==> src/rtl/spi_slave_if.sv <==
// SPI mode-0 peripheral: synchronises sclk/cs_n/mosi into clk, shifts MSB-first
// in both directions, with a one-word TX holding register and a pulsed RX output.
module spi_slave_if #(
  parameter int               WIDTH       = 8,
  parameter int               SYNC_STAGES = 2,
  parameter logic [WIDTH-1:0] IDLE_FILL   = WIDTH'(8'hFF)
) (
  input  logic             clk,
  input  logic             rst,
  input  logic             sclk,
  input  logic             cs_n,
  input  logic             mosi,
  output logic             miso,
  output logic             miso_oe,
  input  logic [WIDTH-1:0] tx_data,
  input  logic             tx_valid,
  output logic             tx_ready,
  output logic [WIDTH-1:0] rx_data,
  output logic             rx_valid,
  output logic             tx_underrun,
  output logic             busy
);

  localparam int               CNT_W    = $clog2(WIDTH);
  localparam logic [CNT_W-1:0] LAST_BIT = CNT_W'(WIDTH - 1);
  localparam logic [0:0]       S_IDLE   = 1'b0;
  localparam logic [0:0]       S_ACTIVE = 1'b1;

  logic [SYNC_STAGES-1:0] sclk_sync_q, sclk_sync_d;
  logic [SYNC_STAGES-1:0] cs_sync_q, cs_sync_d;
  logic [SYNC_STAGES-1:0] mosi_sync_q, mosi_sync_d;
  logic [SYNC_STAGES-1:0] sync_vld_q, sync_vld_d;
  logic                   sclk_d1_q, sclk_d1_d;
  logic                   cs_d1_q, cs_d1_d;
  logic                   armed_q, armed_d;
  logic [0:0]             state_q, state_d;
  logic [CNT_W-1:0]       bit_cnt_q, bit_cnt_d;
  logic                   word_done_q, word_done_d;
  logic [WIDTH-1:0]       tx_shr_q, tx_shr_d;
  logic [WIDTH-1:0]       rx_shr_q, rx_shr_d;
  logic [WIDTH-1:0]       hold_q, hold_d;
  logic                   hold_full_q, hold_full_d;
  logic [WIDTH-1:0]       rx_data_q, rx_data_d;
  logic                   rx_valid_q, rx_valid_d;
  logic                   tx_underrun_q, tx_underrun_d;
  logic                   word_load;

  logic sclk_s, cs_s, mosi_s;
  logic sclk_rise, sclk_fall, cs_fall, cs_rise;

  assign sclk_s    = sclk_sync_q[SYNC_STAGES-1];
  assign cs_s      = cs_sync_q[SYNC_STAGES-1];
  assign mosi_s    = mosi_sync_q[SYNC_STAGES-1];
  assign sclk_rise = sclk_s & ~sclk_d1_q;
  assign sclk_fall = ~sclk_s & sclk_d1_q;
  // A frame only starts once cs_n has been seen high after reset, so a select
  // line already low at reset release is not mistaken for a new frame.
  assign cs_fall   = armed_q & ~cs_s & cs_d1_q;
  assign cs_rise   = cs_s & ~cs_d1_q;

  always_comb begin
    sclk_sync_d   = {sclk_sync_q[SYNC_STAGES-2:0], sclk};
    cs_sync_d     = {cs_sync_q[SYNC_STAGES-2:0], cs_n};
    mosi_sync_d   = {mosi_sync_q[SYNC_STAGES-2:0], mosi};
    sync_vld_d    = {sync_vld_q[SYNC_STAGES-2:0], 1'b1};
    sclk_d1_d     = sclk_s;
    cs_d1_d       = cs_s;
    armed_d       = armed_q | (sync_vld_q[SYNC_STAGES-1] & cs_s);
    state_d       = state_q;
    bit_cnt_d     = bit_cnt_q;
    word_done_d   = word_done_q;
    tx_shr_d      = tx_shr_q;
    rx_shr_d      = rx_shr_q;
    hold_d        = hold_q;
    hold_full_d   = hold_full_q;
    rx_data_d     = rx_data_q;
    rx_valid_d    = 1'b0;
    tx_underrun_d = 1'b0;
    word_load     = 1'b0;

    case (state_q)
      S_IDLE: begin
        if (cs_fall) begin
          state_d     = S_ACTIVE;
          bit_cnt_d   = '0;
          word_done_d = 1'b0;
          word_load   = 1'b1;
        end
      end
      default: begin
        if (cs_rise) begin
          state_d     = S_IDLE;
          bit_cnt_d   = '0;
          word_done_d = 1'b0;
          tx_shr_d    = '0;
          rx_shr_d    = '0;
        end else if (sclk_rise) begin
          rx_shr_d = {rx_shr_q[WIDTH-2:0], mosi_s};
          if (bit_cnt_q == LAST_BIT) begin
            rx_data_d   = {rx_shr_q[WIDTH-2:0], mosi_s};
            rx_valid_d  = 1'b1;
            bit_cnt_d   = '0;
            word_done_d = 1'b1;
          end else begin
            bit_cnt_d = bit_cnt_q + CNT_W'(1);
          end
        end else if (sclk_fall) begin
          if (word_done_q) begin
            word_load   = 1'b1;
            word_done_d = 1'b0;
          end else begin
            tx_shr_d = {tx_shr_q[WIDTH-2:0], 1'b0};
          end
        end
      end
    endcase

    if (word_load) begin
      if (hold_full_q) begin
        tx_shr_d    = hold_q;
        hold_full_d = 1'b0;
      end else begin
        tx_shr_d      = IDLE_FILL;
        tx_underrun_d = 1'b1;
      end
    end

    // Host write is evaluated after the load decision: no same-cycle bypass.
    if (tx_valid && !hold_full_q) begin
      hold_d      = tx_data;
      hold_full_d = 1'b1;
    end
  end

  always_ff @(posedge clk or posedge rst) begin
    if (rst) begin
      sclk_sync_q   <= '0;
      cs_sync_q     <= '1;
      mosi_sync_q   <= '0;
      sync_vld_q    <= '0;
      sclk_d1_q     <= 1'b0;
      cs_d1_q       <= 1'b1;
      armed_q       <= 1'b0;
      state_q       <= S_IDLE;
      bit_cnt_q     <= '0;
      word_done_q   <= 1'b0;
      tx_shr_q      <= '0;
      rx_shr_q      <= '0;
      hold_q        <= '0;
      hold_full_q   <= 1'b0;
      rx_data_q     <= '0;
      rx_valid_q    <= 1'b0;
      tx_underrun_q <= 1'b0;
    end else begin
      sclk_sync_q   <= sclk_sync_d;
      cs_sync_q     <= cs_sync_d;
      mosi_sync_q   <= mosi_sync_d;
      sync_vld_q    <= sync_vld_d;
      sclk_d1_q     <= sclk_d1_d;
      cs_d1_q       <= cs_d1_d;
      armed_q       <= armed_d;
      state_q       <= state_d;
      bit_cnt_q     <= bit_cnt_d;
      word_done_q   <= word_done_d;
      tx_shr_q      <= tx_shr_d;
      rx_shr_q      <= rx_shr_d;
      hold_q        <= hold_d;
      hold_full_q   <= hold_full_d;
      rx_data_q     <= rx_data_d;
      rx_valid_q    <= rx_valid_d;
      tx_underrun_q <= tx_underrun_d;
    end
  end

  assign busy        = (state_q == S_ACTIVE);
  assign miso_oe     = busy;
  assign miso        = busy & tx_shr_q[WIDTH-1];
  assign tx_ready    = ~hold_full_q;
  assign rx_data     = rx_data_q;
  assign rx_valid    = rx_valid_q;
  assign tx_underrun = tx_underrun_q;

endmodule

==> config.mk <==
export PLATFORM = ihp-sg13g2
export DESIGN_NAME = spi_slave_if
export DESIGN_NICKNAME = d
export VERILOG_FILES = /design/src/rtl/spi_slave_if.sv
export SDC_FILE = /design/constraint.sdc
export NUM_CORES = 1
export LEC_CHECK = 0
export BUFFER_PORTS_ARGS = -buffer_cell sg13g2_buf_2
export CORE_MARGIN = 24
export CORE_UTILIZATION = 30
export CTS_CLUSTER_DIAMETER = 150
export CTS_CLUSTER_SIZE = 6
export DETAILED_ROUTE_END_ITERATION = 10
export GPL_ROUTABILITY_DRIVEN = 0
export PLACE_DENSITY_LB_ADDON = 0.12
export SYNTH_ARGS = -nofsm -noshare
export SYNTH_HDL_FRONTEND = slang
export SYNTH_SLANG_ARGS = --single-unit
==> constraint.sdc <==
create_clock -name clk -period 1.2 [get_ports clk]
set_input_delay 0.18 -clock clk [delete_from_list [all_inputs] [get_ports clk]]
set_output_delay 0.18 -clock clk [all_outputs]
set_load 0.1 [all_outputs]
==> results.sh, run 1 <==
export IMPL_crit_buf_inv=0
export IMPL_crit_end="tx_shr_q[1]$_DFFE_PP0P_"
export IMPL_post_route_period_util_pct=91.32
export IMPL_n_antenna_cell=0
export IMPL_synth_area_um2=3843
export IMPL_vias=1468
export IMPL_core_um2=12370
export IMPL_clockBufferDepth=2
export IMPL_max_slew_margin_pct=90.41
export IMPL_drtAntennaViolNets=0
export IMPL_die_area_um2=25980
export IMPL_rsz0062_at_grt="no"
export IMPL_well_tap_count=0
export IMPL_avgSynthCellArea_um2=19.91
export IMPL_cts_root_buffer="buf_4"
export IMPL_drt_iter0_markers=51
export IMPL_p_leak_nw=513.1
export IMPL_worst_ep_arrival_time_ns=1.21
export IMPL_clk_pin_slew_ns=0.05
export IMPL_critPathLaunch="sclk_d1_q$_DFF_PP0_"
export IMPL_worstSetupEndpointType="flop"
export IMPL_status="complete, no violations"
export IMPL_row_count=29
export IMPL_grt_usage_pct=3.477
export IMPL_reg2reg_from="sclk_d1_q$_DFF_PP0_"
export IMPL_grt_antenna_before_repair=0
export IMPL_fin_util_pct=35.26
export IMPL_setup_violations=0
export IMPL_max_cap_violations=0
export IMPL_place_ws_ns=0.05120
export IMPL_skew_ns=0.007644
export IMPL_worst_path_max_fanout=7
export IMPL_drv_fanout=0
export IMPL_hold_viol_final=0
export IMPL_critPathLaunchType="flop"
export IMPL_hp_class="input pin to flop"
export IMPL_critPathMaxStageDelay_ns=0.23
export IMPL_routedWlPerCell_um=24.42
export IMPL_reg2reg_to="tx_shr_q[1]$_DFFE_PP0P_"
export IMPL_via_per_inst=5.780
export IMPL_final_layout_size_suffix_gt1_share_pct=18.90
export IMPL_yosysWarnings=1
export IMPL_ys_types=24
export IMPL_clkSinkCount=50
export IMPL_dr_pass1_iters=4
export IMPL_fin_setup_tns_ns=0
export IMPL_path_delay_family="simple AND/OR/NAND/NOR gates"
export IMPL_cts_buffers=9
export IMPL_crit_slowest_cell="and3_2"
export IMPL_overflow=0
export IMPL_grt_pass1_vias=1578
export IMPL_r2r_slack_ns=0.10
export IMPL_hpwl_mm=4.521
export IMPL_cp_depth=5
export IMPL_grt_max_degree=9
export IMPL_cts_tree="done"
export IMPL_die_y_um=161.2
export IMPL_yosysSeqAreaShare_pct=63.74
export IMPL_syn_num_nets=207
export IMPL_grt_pass1_wl_mm=9.900
export IMPL_htreeDepth=3
export IMPL_fill_cells=823
export IMPL_fin_nets=264
export IMPL_cp_data_required_time_ns=1.31
export IMPL_worstMarginPinSlew_ns=0.2404
export IMPL_route_detailed_drc=0
export IMPL_die_w_um=161.2
export IMPL_clk_latency_ns=0.24
export IMPL_start_util_pct=31.08
export IMPL_synth_cells=193
export IMPL_slew_violations=0
export IMPL_max_clock_freq_mhz=912.5
export IMPL_fin_crit_ns=1.096
export IMPL_num_io_pins=28
export IMPL_crit_type="flop to flop"
export IMPL_setup_ws_ns=0.1041
export IMPL_powerDensity_nw_per_um2=902.0
export IMPL_routed_wl_mm=6.202
export IMPL_portBuffers=27
export IMPL_vdd_drop_max_v=0.005868
export IMPL_r2r_cells=5
export IMPL_synth_seq_cells=50
export IMPL_syn_to_final_growth_pct=13.46
export IMPL_crit_path_cell_trace="nand3b_1, mux2_1, o21ai_1, and3_2, a221oi_1"
==> report_power, final <==
part | internal (W) | switching (W) | total (W)
Combinational | 0.000194 | 0.000355 | 0.000549
Clock | 0.000292 | 0.000375 | 0.000667
Sequential | 0.00261 | 0.000108 | 0.00272
Total | 0.00309 | 0.000838 | 0.00393
==> worst min path at each step <==
| stage | from | to | slack, ns | depth (start not counted) |
|---|---|---|---|---|
| 3_3_place_gp | sclk_sync_q[0]$_DFF_PP0_ | sclk_sync_q[1]$_DFF_PP0_ | 0.18 | 0 |
| 2_1_floorplan | cs_sync_q[0]$_DFF_PP1_ | cs_sync_q[1]$_DFF_PP1_ | 0.18 | 0 |
| 3_5_place_dp | sclk_sync_q[0]$_DFF_PP0_ | sclk_sync_q[1]$_DFF_PP0_ | 0.18 | 0 |
| 5_1_grt | cs_n | cs_sync_q[0]$_DFF_PP1_ | 0.02 | 2 |
| 4_1_cts | sclk | sclk_sync_q[0]$_DFF_PP0_ | 0.01 | 1 |
| 6_report | cs_n | cs_sync_q[0]$_DFF_PP1_ | 0.05 | 2 |
==> state kept, by name (all words and copies together) (netlist names) <==
register,flops
armed_q,1
bit_cnt_q,3
busy,1
cs_d1_q,1
cs_sync_q,2
hold_full_q,1
hold_q,8
mosi_sync_q,2
rx_data,8
rx_shr_q,7
rx_valid,1
sclk_d1_q,1
sclk_sync_q,2
sync_vld_q,2
tx_shr_q,8
tx_underrun,1
word_done_q,1
==> stage by stage <==
step | cells | instance area (µm²) | hold slack [ns] | power, W
2_1_floorplan | 193 | 3856 | 0.1836 | 0.003146
3_3_place_gp | 235 | 4139 | 0.1840 | 0.003294
3_5_place_dp | 235 | 4139 | 0.1842 | 0.003297
4_1_cts | 250 | 4302 | 0.01468 | 0.003962
5_1_grt | 254 | 4360 | 0.02047 | 0.004112
6_report | 254 | 4360 | 0.04670 | 0.003933
==> per-layer routing <==
metal / global-route usage (%) / up-vias / routed length [µm]
Metal5: 0 / - / 0
Metal4: 0 / 0 / 50
Metal3: 6.237 / 8 / 3012
Metal2: 7.817 / 654 / 3140
Metal1: - / 806 / -
==> cells in the mapped netlist <==
cell | n | area, µm²
nand3b_1 | 2 | 25.40
tiehi | 1 | 7.258
nor2b_2 | 2 | 25.40
nand3_1 | 1 | 9.072
a22oi_1 | 8 | 86.79
and2_1 | 2 | 18.14
a221oi_1 | 7 | 101.6
buf_1 | 3 | 21.77
nand2b_1 | 4 | 36.29
a21oi_1 | 3 | 27.22
nor2b_1 | 4 | 36.29
mux2_1 | 11 | 199.6
nor2_1 | 10 | 72.58
and3_1 | 1 | 12.70
buf_4 | 2 | 29.03
nand2_1 | 8 | 58.06
or2_1 | 2 | 18.14
inv_1 | 29 | 157.9
dfrbpq_1 | 50 | 2449
nand2_2 | 2 | 21.77
nand4_1 | 3 | 32.66
o21ai_1 | 33 | 299.4
a21o_1 | 2 | 25.40
buf_8 | 3 | 70.76
==> kinds of logic after synthesis <==
logic type | Yosys count | share of synthesized area [%]
AND/OR/NAND/NOR | 41 | 9.538
AO/OA/AOI/OAI | 53 | 14.06
flip-flops | 50 | 63.74
other | 1 | 0.1889
buffers and inverters | 37 | 7.272
multiplexers | 11 | 5.194
==> layout by cell type (no fill, tap or decap), types with 3 or more instances in the layout <==
cell type / synthesis / layout
inv_1: 29 / 34
nor2b_1: 4 / 4
mux2_1: 11 / 11
buf_1: 3 / 23
o21ai_1: 33 / 33
nor2_1: 10 / 10
nand2b_1: 4 / 4
dfrbpq_2: 0 / 3
nand2_1: 8 / 8
nand4_1: 3 / 3
buf_4: 2 / 9
dfrbpq_1: 50 / 47
a22oi_1: 8 / 8
buf_2: 0 / 29
a221oi_1: 7 / 7
==> layout make-up <==
class / count / area, µm² / share of cell area, %
Clock buffer: 9 / 130.6 / 2.996
Tie cell: 1 / 7.258 / 0.1665
Inverter: 29 / 159.7 / 3.662
Multi-Input combinational cell: 105 / 1112 / 25.51
Clock inverter: 6 / 32.66 / 0.7491
Sequential cell: 50 / 2455 / 56.30
Timing Repair Buffer: 54 / 462.7 / 10.61
==> worst reg2reg max path, stage delays in order (launching register included) <==
cell and delay (ns):
dfrbpq_1 0.21, nand3b_1 0.14, mux2_1 0.16, o21ai_1 0.13, and3_2 0.23, a221oi_1 0.10
==> timing repair <==
item                                   in CTS  in global routing
setup endpoints to repair                   0                  7
hold buffers                                0                  2
endpoints found under the hold margin       0                  2
setup buffers                               0                  2
resized for setup                           0                  5
No activity file was read; power rests on OpenSTA's default activity.
==> run 2: changes to the inputs <==
--- a/config.mk
+++ b/config.mk
@@ -13,6 +13,7 @@
 export DETAILED_ROUTE_END_ITERATION = 10
 export GPL_ROUTABILITY_DRIVEN = 0
 export PLACE_DENSITY_LB_ADDON = 0.12
+export RECOVER_POWER = 50
 export SYNTH_ARGS = -nofsm -noshare
 export SYNTH_HDL_FRONTEND = slang
 export SYNTH_SLANG_ARGS = --single-unit
==> run 2 against run 1 <==
Hold slack is the same; setup slack is the same; first-iteration DRC count stayed put; register-to-register slack about the same; fmax stayed put; critical endpoint unchanged; combinational power about the same; flip-flop and latch count did not move; die area unchanged; sequential share of layout area about the same; largest power group unchanged; clock power barely moved; count of clock-buffer cells in the layout is the same.
==> results.sh, run 2 (synthesized netlist as in run 1, its figures left out) <==
export IMPL_grt_usage_pct=3.477
export IMPL_critPathLaunch="sclk_d1_q$_DFF_PP0_"
export IMPL_via_per_inst=5.780
export IMPL_power_w=0.003932
export IMPL_reg2reg_from="sclk_d1_q$_DFF_PP0_"
export IMPL_skew_ns=0.007644
export IMPL_layout_common_cells="dfrbpq_1 (47), inv_1 (35), o21ai_1 (33)"
export IMPL_routedWlPerCell_um=24.42
export IMPL_powerDensity_nw_per_um2=902.3
export IMPL_post_route_period_util_pct=91.32
export IMPL_critPathLaunchType="flop"
export IMPL_clockBufferDepth=2
export IMPL_grt_max_degree=9
export IMPL_well_tap_count=0
export IMPL_overflow=0
export IMPL_dr_pass1_iters=4
export IMPL_num_io_pins=28
export IMPL_worstSetupEndpointType="flop"
export IMPL_place_ws_ns=0.05120
export IMPL_grt_pass1_wl_mm=9.900
export IMPL_die_y_um=161.2
export IMPL_worstMarginPinSlew_ns=0.2405
export IMPL_metal3_length_mm=3.012
export IMPL_fin_crit_ns=1.096
export IMPL_worst_ep_arrival_time_ns=1.21
export IMPL_cts_tree="done"
export IMPL_die_w_um=161.2
export IMPL_cp_depth=5
export IMPL_crit_type="flop to flop"
export IMPL_whs_ns=0.04670
export IMPL_layout_commonest_cell="dfrbpq_1"
export IMPL_vdd_drop_max_v=0.003454
export IMPL_row_count=29
export IMPL_clk_latency_ns=0.24
export IMPL_vias=1468
export IMPL_n_antenna_cell=0
export IMPL_hold_start="cs_n"
export IMPL_p_sw_w=0.0008383
export IMPL_cts_buffers=9
export IMPL_setup_violations=0
export IMPL_portBuffers=27
export IMPL_die_area_um2=25980
export IMPL_drt_iter0_markers=51
export IMPL_swShare_pct=21.32
export IMPL_path_delay_family="simple AND/OR/NAND/NOR gates"
export IMPL_syn_to_final_growth_pct=13.41
export IMPL_max_cap_violations=0
export IMPL_final_layout_size_suffix_gt1_share_pct=18.50
export IMPL_fin_setup_tns_ns=0
export IMPL_r2r_cells=5
export IMPL_setup_ws_ns=0.1041
export IMPL_post_place_cells=235
export IMPL_wl_metal2_mm=3.140
export IMPL_max_slew_margin_pct=90.41
export IMPL_core_um2=12370
export IMPL_worst_path_max_fanout=7
export IMPL_drtAntennaViolNets=0
export IMPL_comb_power_share_pct=13.9
export IMPL_critPathMaxStageDelay_ns=0.23
export IMPL_grt_pass1_vias=1578
export IMPL_grt_antenna_before_repair=0
export IMPL_slew_violations=0
export IMPL_cp_data_required_time_ns=1.31
export IMPL_hp_class="input pin to flop"
export IMPL_cts_root_buffer="buf_4"
export IMPL_fin_nets=264
export IMPL_clkSinkCount=50
export IMPL_crit_slowest_cell="and3_2"
export IMPL_htreeDepth=3
export IMPL_clk_pin_slew_ns=0.05
export IMPL_crit_path_cell_trace="nand3b_1, mux2_1, o21ai_1, and3_2, a221oi_1"
export IMPL_hold_viol_final=0
export IMPL_wl_metal4_um=50
export IMPL_rsz0062_at_grt="no"
export IMPL_max_clock_freq_mhz=912.5
export IMPL_route_detailed_drc=0
export IMPL_p_clk_share_pct=17.0
export IMPL_status="complete, no violations"
export IMPL_p_int_w=0.003094
export IMPL_routed_wl_mm=6.202
export IMPL_fin_cells=254
export IMPL_hold_depth=2
export IMPL_p_leak_nw=513.0
export IMPL_seq_power_share_pct=69.1
export IMPL_hpwl_mm=4.521
export IMPL_start_util_pct=31.08
export IMPL_drv_fanout=0
export IMPL_crit_buf_inv=0
-- run 2: cell types whose count changed in the layout (fill, tap and decap cells not counted) --
cell	change
inv_1	+1
inv_2	-1
-- run 2: final timing paths --
path	end	slack (ns)
worst max-delay path	tx_shr_q[1]$_DFFE_PP0P_	0.10
worst min-delay path	cs_sync_q[0]$_DFF_PP1_	0.05
worst max register to register	tx_shr_q[1]$_DFFE_PP0P_	0.10
worst min register to register	sclk_sync_q[1]$_DFF_PP0_	0.20
max in group asynchronous	busy$_DFF_PP0_	0.64
min in group asynchronous	rx_shr_q[3]$_DFFE_PP0P_	0.25
-- run 2: final cells by class --
| class | count | area (µm²) |
|---|---|---|
| sequential | 50 | 2455 |
| inverter | 29 | 157.9 |
| timing repair buffer | 54 | 462.7 |
| tie | 1 | 7.258 |
| multi-input combinational | 105 | 1112 |
| clock inverter | 6 | 32.66 |
| fill | 824 | 8007 |
| clock buffer | 9 | 130.6 |
-- run 2: power by group through the flow --
stage               registers [W]  logic (W)  clock network (W)
floorplan                 0.00273   0.000412                  0
global placement          0.00275   0.000548                  0
detailed placement        0.00275   0.000549                  0
CTS                       0.00272   0.000552           0.000692
global route              0.00274   0.000618           0.000753
finish                    0.00272   0.000548           0.000667
-- run 2: timing repair --
action / 4_1_cts / 5_1_grt
endpoints found under the setup margin: 0 / 7
gates resized for setup: 0 / 5
endpoints found under the hold margin: 0 / 2
setup buffers: 0 / 2
hold buffers: 0 / 2
-- run 2: metal layers --
layer	track usage (%)	share of wire [%]
Metal2	7.817	51
Metal3	6.237	49
Metal4	0	0.81
Metal5	0	0
-- run 2: through the flow --
step	util (%)	area (µm²)
after floorplan	-	3856
after global placement	33.47	4139
after detailed placement	33.47	4139
after CTS	34.79	4302
after global routing	35.25	4358
final	35.25	4358
==> run 3: changes to the inputs <==
==> constraint.sdc (replaced) <==
create_clock -name clk -period 0.9 [get_ports clk]
set_input_delay 0.135 -clock clk [delete_from_list [all_inputs] [get_ports clk]]
set_output_delay 0.135 -clock clk [all_outputs]
set_load 0.1 [all_outputs]
==> run 3 against run 2 <==
The run now ends with negative setup slack unresolved; utilization rose by 3.1 points; first-iteration DRC count rose by 55%; register-to-register slack got worse by 0.23 ns; routed wire length rose by 2.8%; sequential share of layout area fell by 4.6 points; hold slack improved by 0.00096 ns; cell count rose by 12%; critical path type unchanged; critical endpoint is now tx_shr_q[2]$_DFFE_PP0P_.
==> results.sh, run 3 (synthesized netlist as in run 1, its figures left out) <==
export IMPL_clkSinkCount=50
export IMPL_route_detailed_drc=0
export IMPL_setup_violations=28
export IMPL_rsz0062_at_grt="yes"
export IMPL_htreeDepth=3
export IMPL_fin_crit_ns=1.026
export IMPL_grt_antenna_before_repair=0
export IMPL_grt_pass1_vias=1709
export IMPL_reg2reg_to="tx_shr_q[2]$_DFFE_PP0P_"
export IMPL_max_cap_violations=0
export IMPL_final_layout_size_suffix_gt1_share_pct=21.75
export IMPL_drtAntennaViolNets=0
export IMPL_row_count=29
export IMPL_syn_to_final_growth_pct=23.51
export IMPL_critPathLaunchType="flop"
export IMPL_vdd_drop_max_v=0.01001
export IMPL_start_util_pct=31.08
export IMPL_p_int_w=0.004262
export IMPL_post_route_period_util_pct=114.0
export IMPL_via_per_inst=5.249
export IMPL_worst_ep_arrival_time_ns=1.13
export IMPL_layout_commonest_cell="dfrbpq_1"
export IMPL_portBuffers=27
export IMPL_worstSetupEndpointType="flop"
export IMPL_routedWlPerCell_um=22.36
export IMPL_p_sw_w=0.001141
export IMPL_grt_usage_pct=3.667
export IMPL_fin_util_pct=38.39
export IMPL_worst_path_most_repeated_cell="buf_1"
export IMPL_worst_path_max_fanout=7
export IMPL_crit_buf_inv=3
export IMPL_comb_power_share_pct=16.4
export IMPL_hold_viol_final=0
export IMPL_stdcell_area_um2=4746
export IMPL_vias=1496
export IMPL_p_clk_share_pct=16.6
export IMPL_hpwl_mm=4.689
export IMPL_crit_type="flop to flop"
export IMPL_seq_power_share_pct=67.0
export IMPL_p_leak_nw=497.6
export IMPL_die_area_um2=25980
export IMPL_worstMarginPinSlew_ns=0.2314
export IMPL_max_clock_freq_mhz=974.3
export IMPL_swShare_pct=21.12
export IMPL_hp_class="input pin to flop"
export IMPL_r2r_cells=7
export IMPL_core_um2=12370
export IMPL_metal3_length_mm=3.131
export IMPL_fin_nets=295
export IMPL_cts_tree="done"
export IMPL_clk_latency_ns=0.24
export IMPL_layout_common_cells="dfrbpq_1 (46), buf_1 (43), inv_1 (33), o21ai_1 (33), buf_2 (27)"
export IMPL_skew_ns=0.007471
export IMPL_status="finished with violations"
export IMPL_setup_ws_ns=-0.1264
export IMPL_drt_iter0_markers=79
export IMPL_hold_start="tx_data[4]"
export IMPL_num_io_pins=28
export IMPL_max_slew_margin_pct=90.77
export IMPL_slew_violations=0
export IMPL_routed_wl_mm=6.374
export IMPL_cp_data_required_time_ns=1.00
export IMPL_place_ws_ns=-0.1694
export IMPL_cts_root_buffer="buf_4"
export IMPL_violations="negative setup slack"
export IMPL_top_layer_used="Metal4"
export IMPL_crit_slowest_cell="dfrbpq_1"
export IMPL_r2r_slack_ns=-0.13
export IMPL_whs_ns=0.04766
export IMPL_reg2reg_from="sclk_d1_q$_DFF_PP0_"
export IMPL_dr_pass1_iters=4
export IMPL_crit_path_cell_trace="buf_1, nor2b_1, o21ai_1, buf_1, a21oi_1, buf_4, a221oi_1"
export IMPL_n_antenna_cell=0
export IMPL_die_y_um=161.2
export IMPL_hold_path_endpoint="hold_q[4]$_DFFE_PP0P_"
export IMPL_overflow=0
export IMPL_critPathMaxStageDelay_ns=0.18
export IMPL_path_delay_family="compound AO/OA/AOI/OAI gates"
export IMPL_grt_pass1_wl_mm=10.47
export IMPL_hold_depth=3
export IMPL_die_w_um=161.2
export IMPL_wl_metal4_um=60
export IMPL_place_area_um2=4431
export IMPL_powerDensity_nw_per_um2=1138
export IMPL_clockBufferDepth=2
export IMPL_wl_metal2_mm=3.183
export IMPL_clk_pin_slew_ns=0.05
export IMPL_cts_buffers=9
export IMPL_drv_fanout=0
export IMPL_grt_max_degree=9
export IMPL_well_tap_count=0
run 3: layer usage:
metal / GRT usage, % / up-vias
Metal1: - / 876
Metal2: 8.233 / 611
Metal3: 6.586 / 9
Metal4: 0 / 0
Metal5: 0 / -
run 3: per-stage QoR:
stage,cells,power (W),setup TNS [ns]
floorplan,193,0.004199,-4.389
global placement,263,0.004467,-2.162
detailed placement,263,0.004469,-2.451
CTS,283,0.005425,-2.255
global route,285,0.005673,-4.896
finish,285,0.005403,-2.205
run 3: final cells by class:
type / instances / area, µm²
Tie cell: 1 / 7.258
Inverter: 29 / 161.5
Clock inverter: 6 / 32.66
Multi-Input combinational cell: 105 / 1114
Fill cell: 795 / 7619
Sequential cell: 50 / 2457
Clock buffer: 9 / 130.6
Timing Repair Buffer: 85 / 843.7
run 3: worst min-delay path, stage by stage:
cell and delay [ns]:
buf_2 0.06, nand2_1 0.03, o21ai_1 0.04
run 3: repair_timing:
item / CTS / global route
gates resized for setup: 15 / 8
setup buffers: 13 / 2
endpoints found under the hold margin: 3 / 0
hold buffers: 3 / 0
pin swaps: 3 / 3
setup endpoints to repair: 32 / 34
run 3: power groups by stage:
stage	clock, W	combinational (W)	sequential (W)
after floorplan	0	0.000554	0.00365
after global placement	0	0.000809	0.00366
after detailed placement	0	0.000811	0.00366
after CTS	0.000934	0.000872	0.00362
after global routing	0.00103	0.000991	0.00365
final	0.000897	0.000887	0.00362
run 3: worst max path at each step:
stage                              from  depth (start not counted)                      end
6_report            sclk_d1_q$_DFF_PP0_                          7  tx_shr_q[2]$_DFFE_PP0P_
3_3_place_gp   sclk_sync_q[1]$_DFF_PP0_                          5  tx_shr_q[3]$_DFFE_PP0P_
2_1_floorplan            busy$_DFF_PP0_                          6  tx_shr_q[2]$_DFFE_PP0P_
4_1_cts        sclk_sync_q[1]$_DFF_PP0_                          5  tx_shr_q[2]$_DFFE_PP0P_
5_1_grt             sclk_d1_q$_DFF_PP0_                          7  tx_shr_q[5]$_DFFE_PP0P_
3_5_place_dp   sclk_sync_q[1]$_DFF_PP0_                          5  tx_shr_q[7]$_DFFE_PP0P_
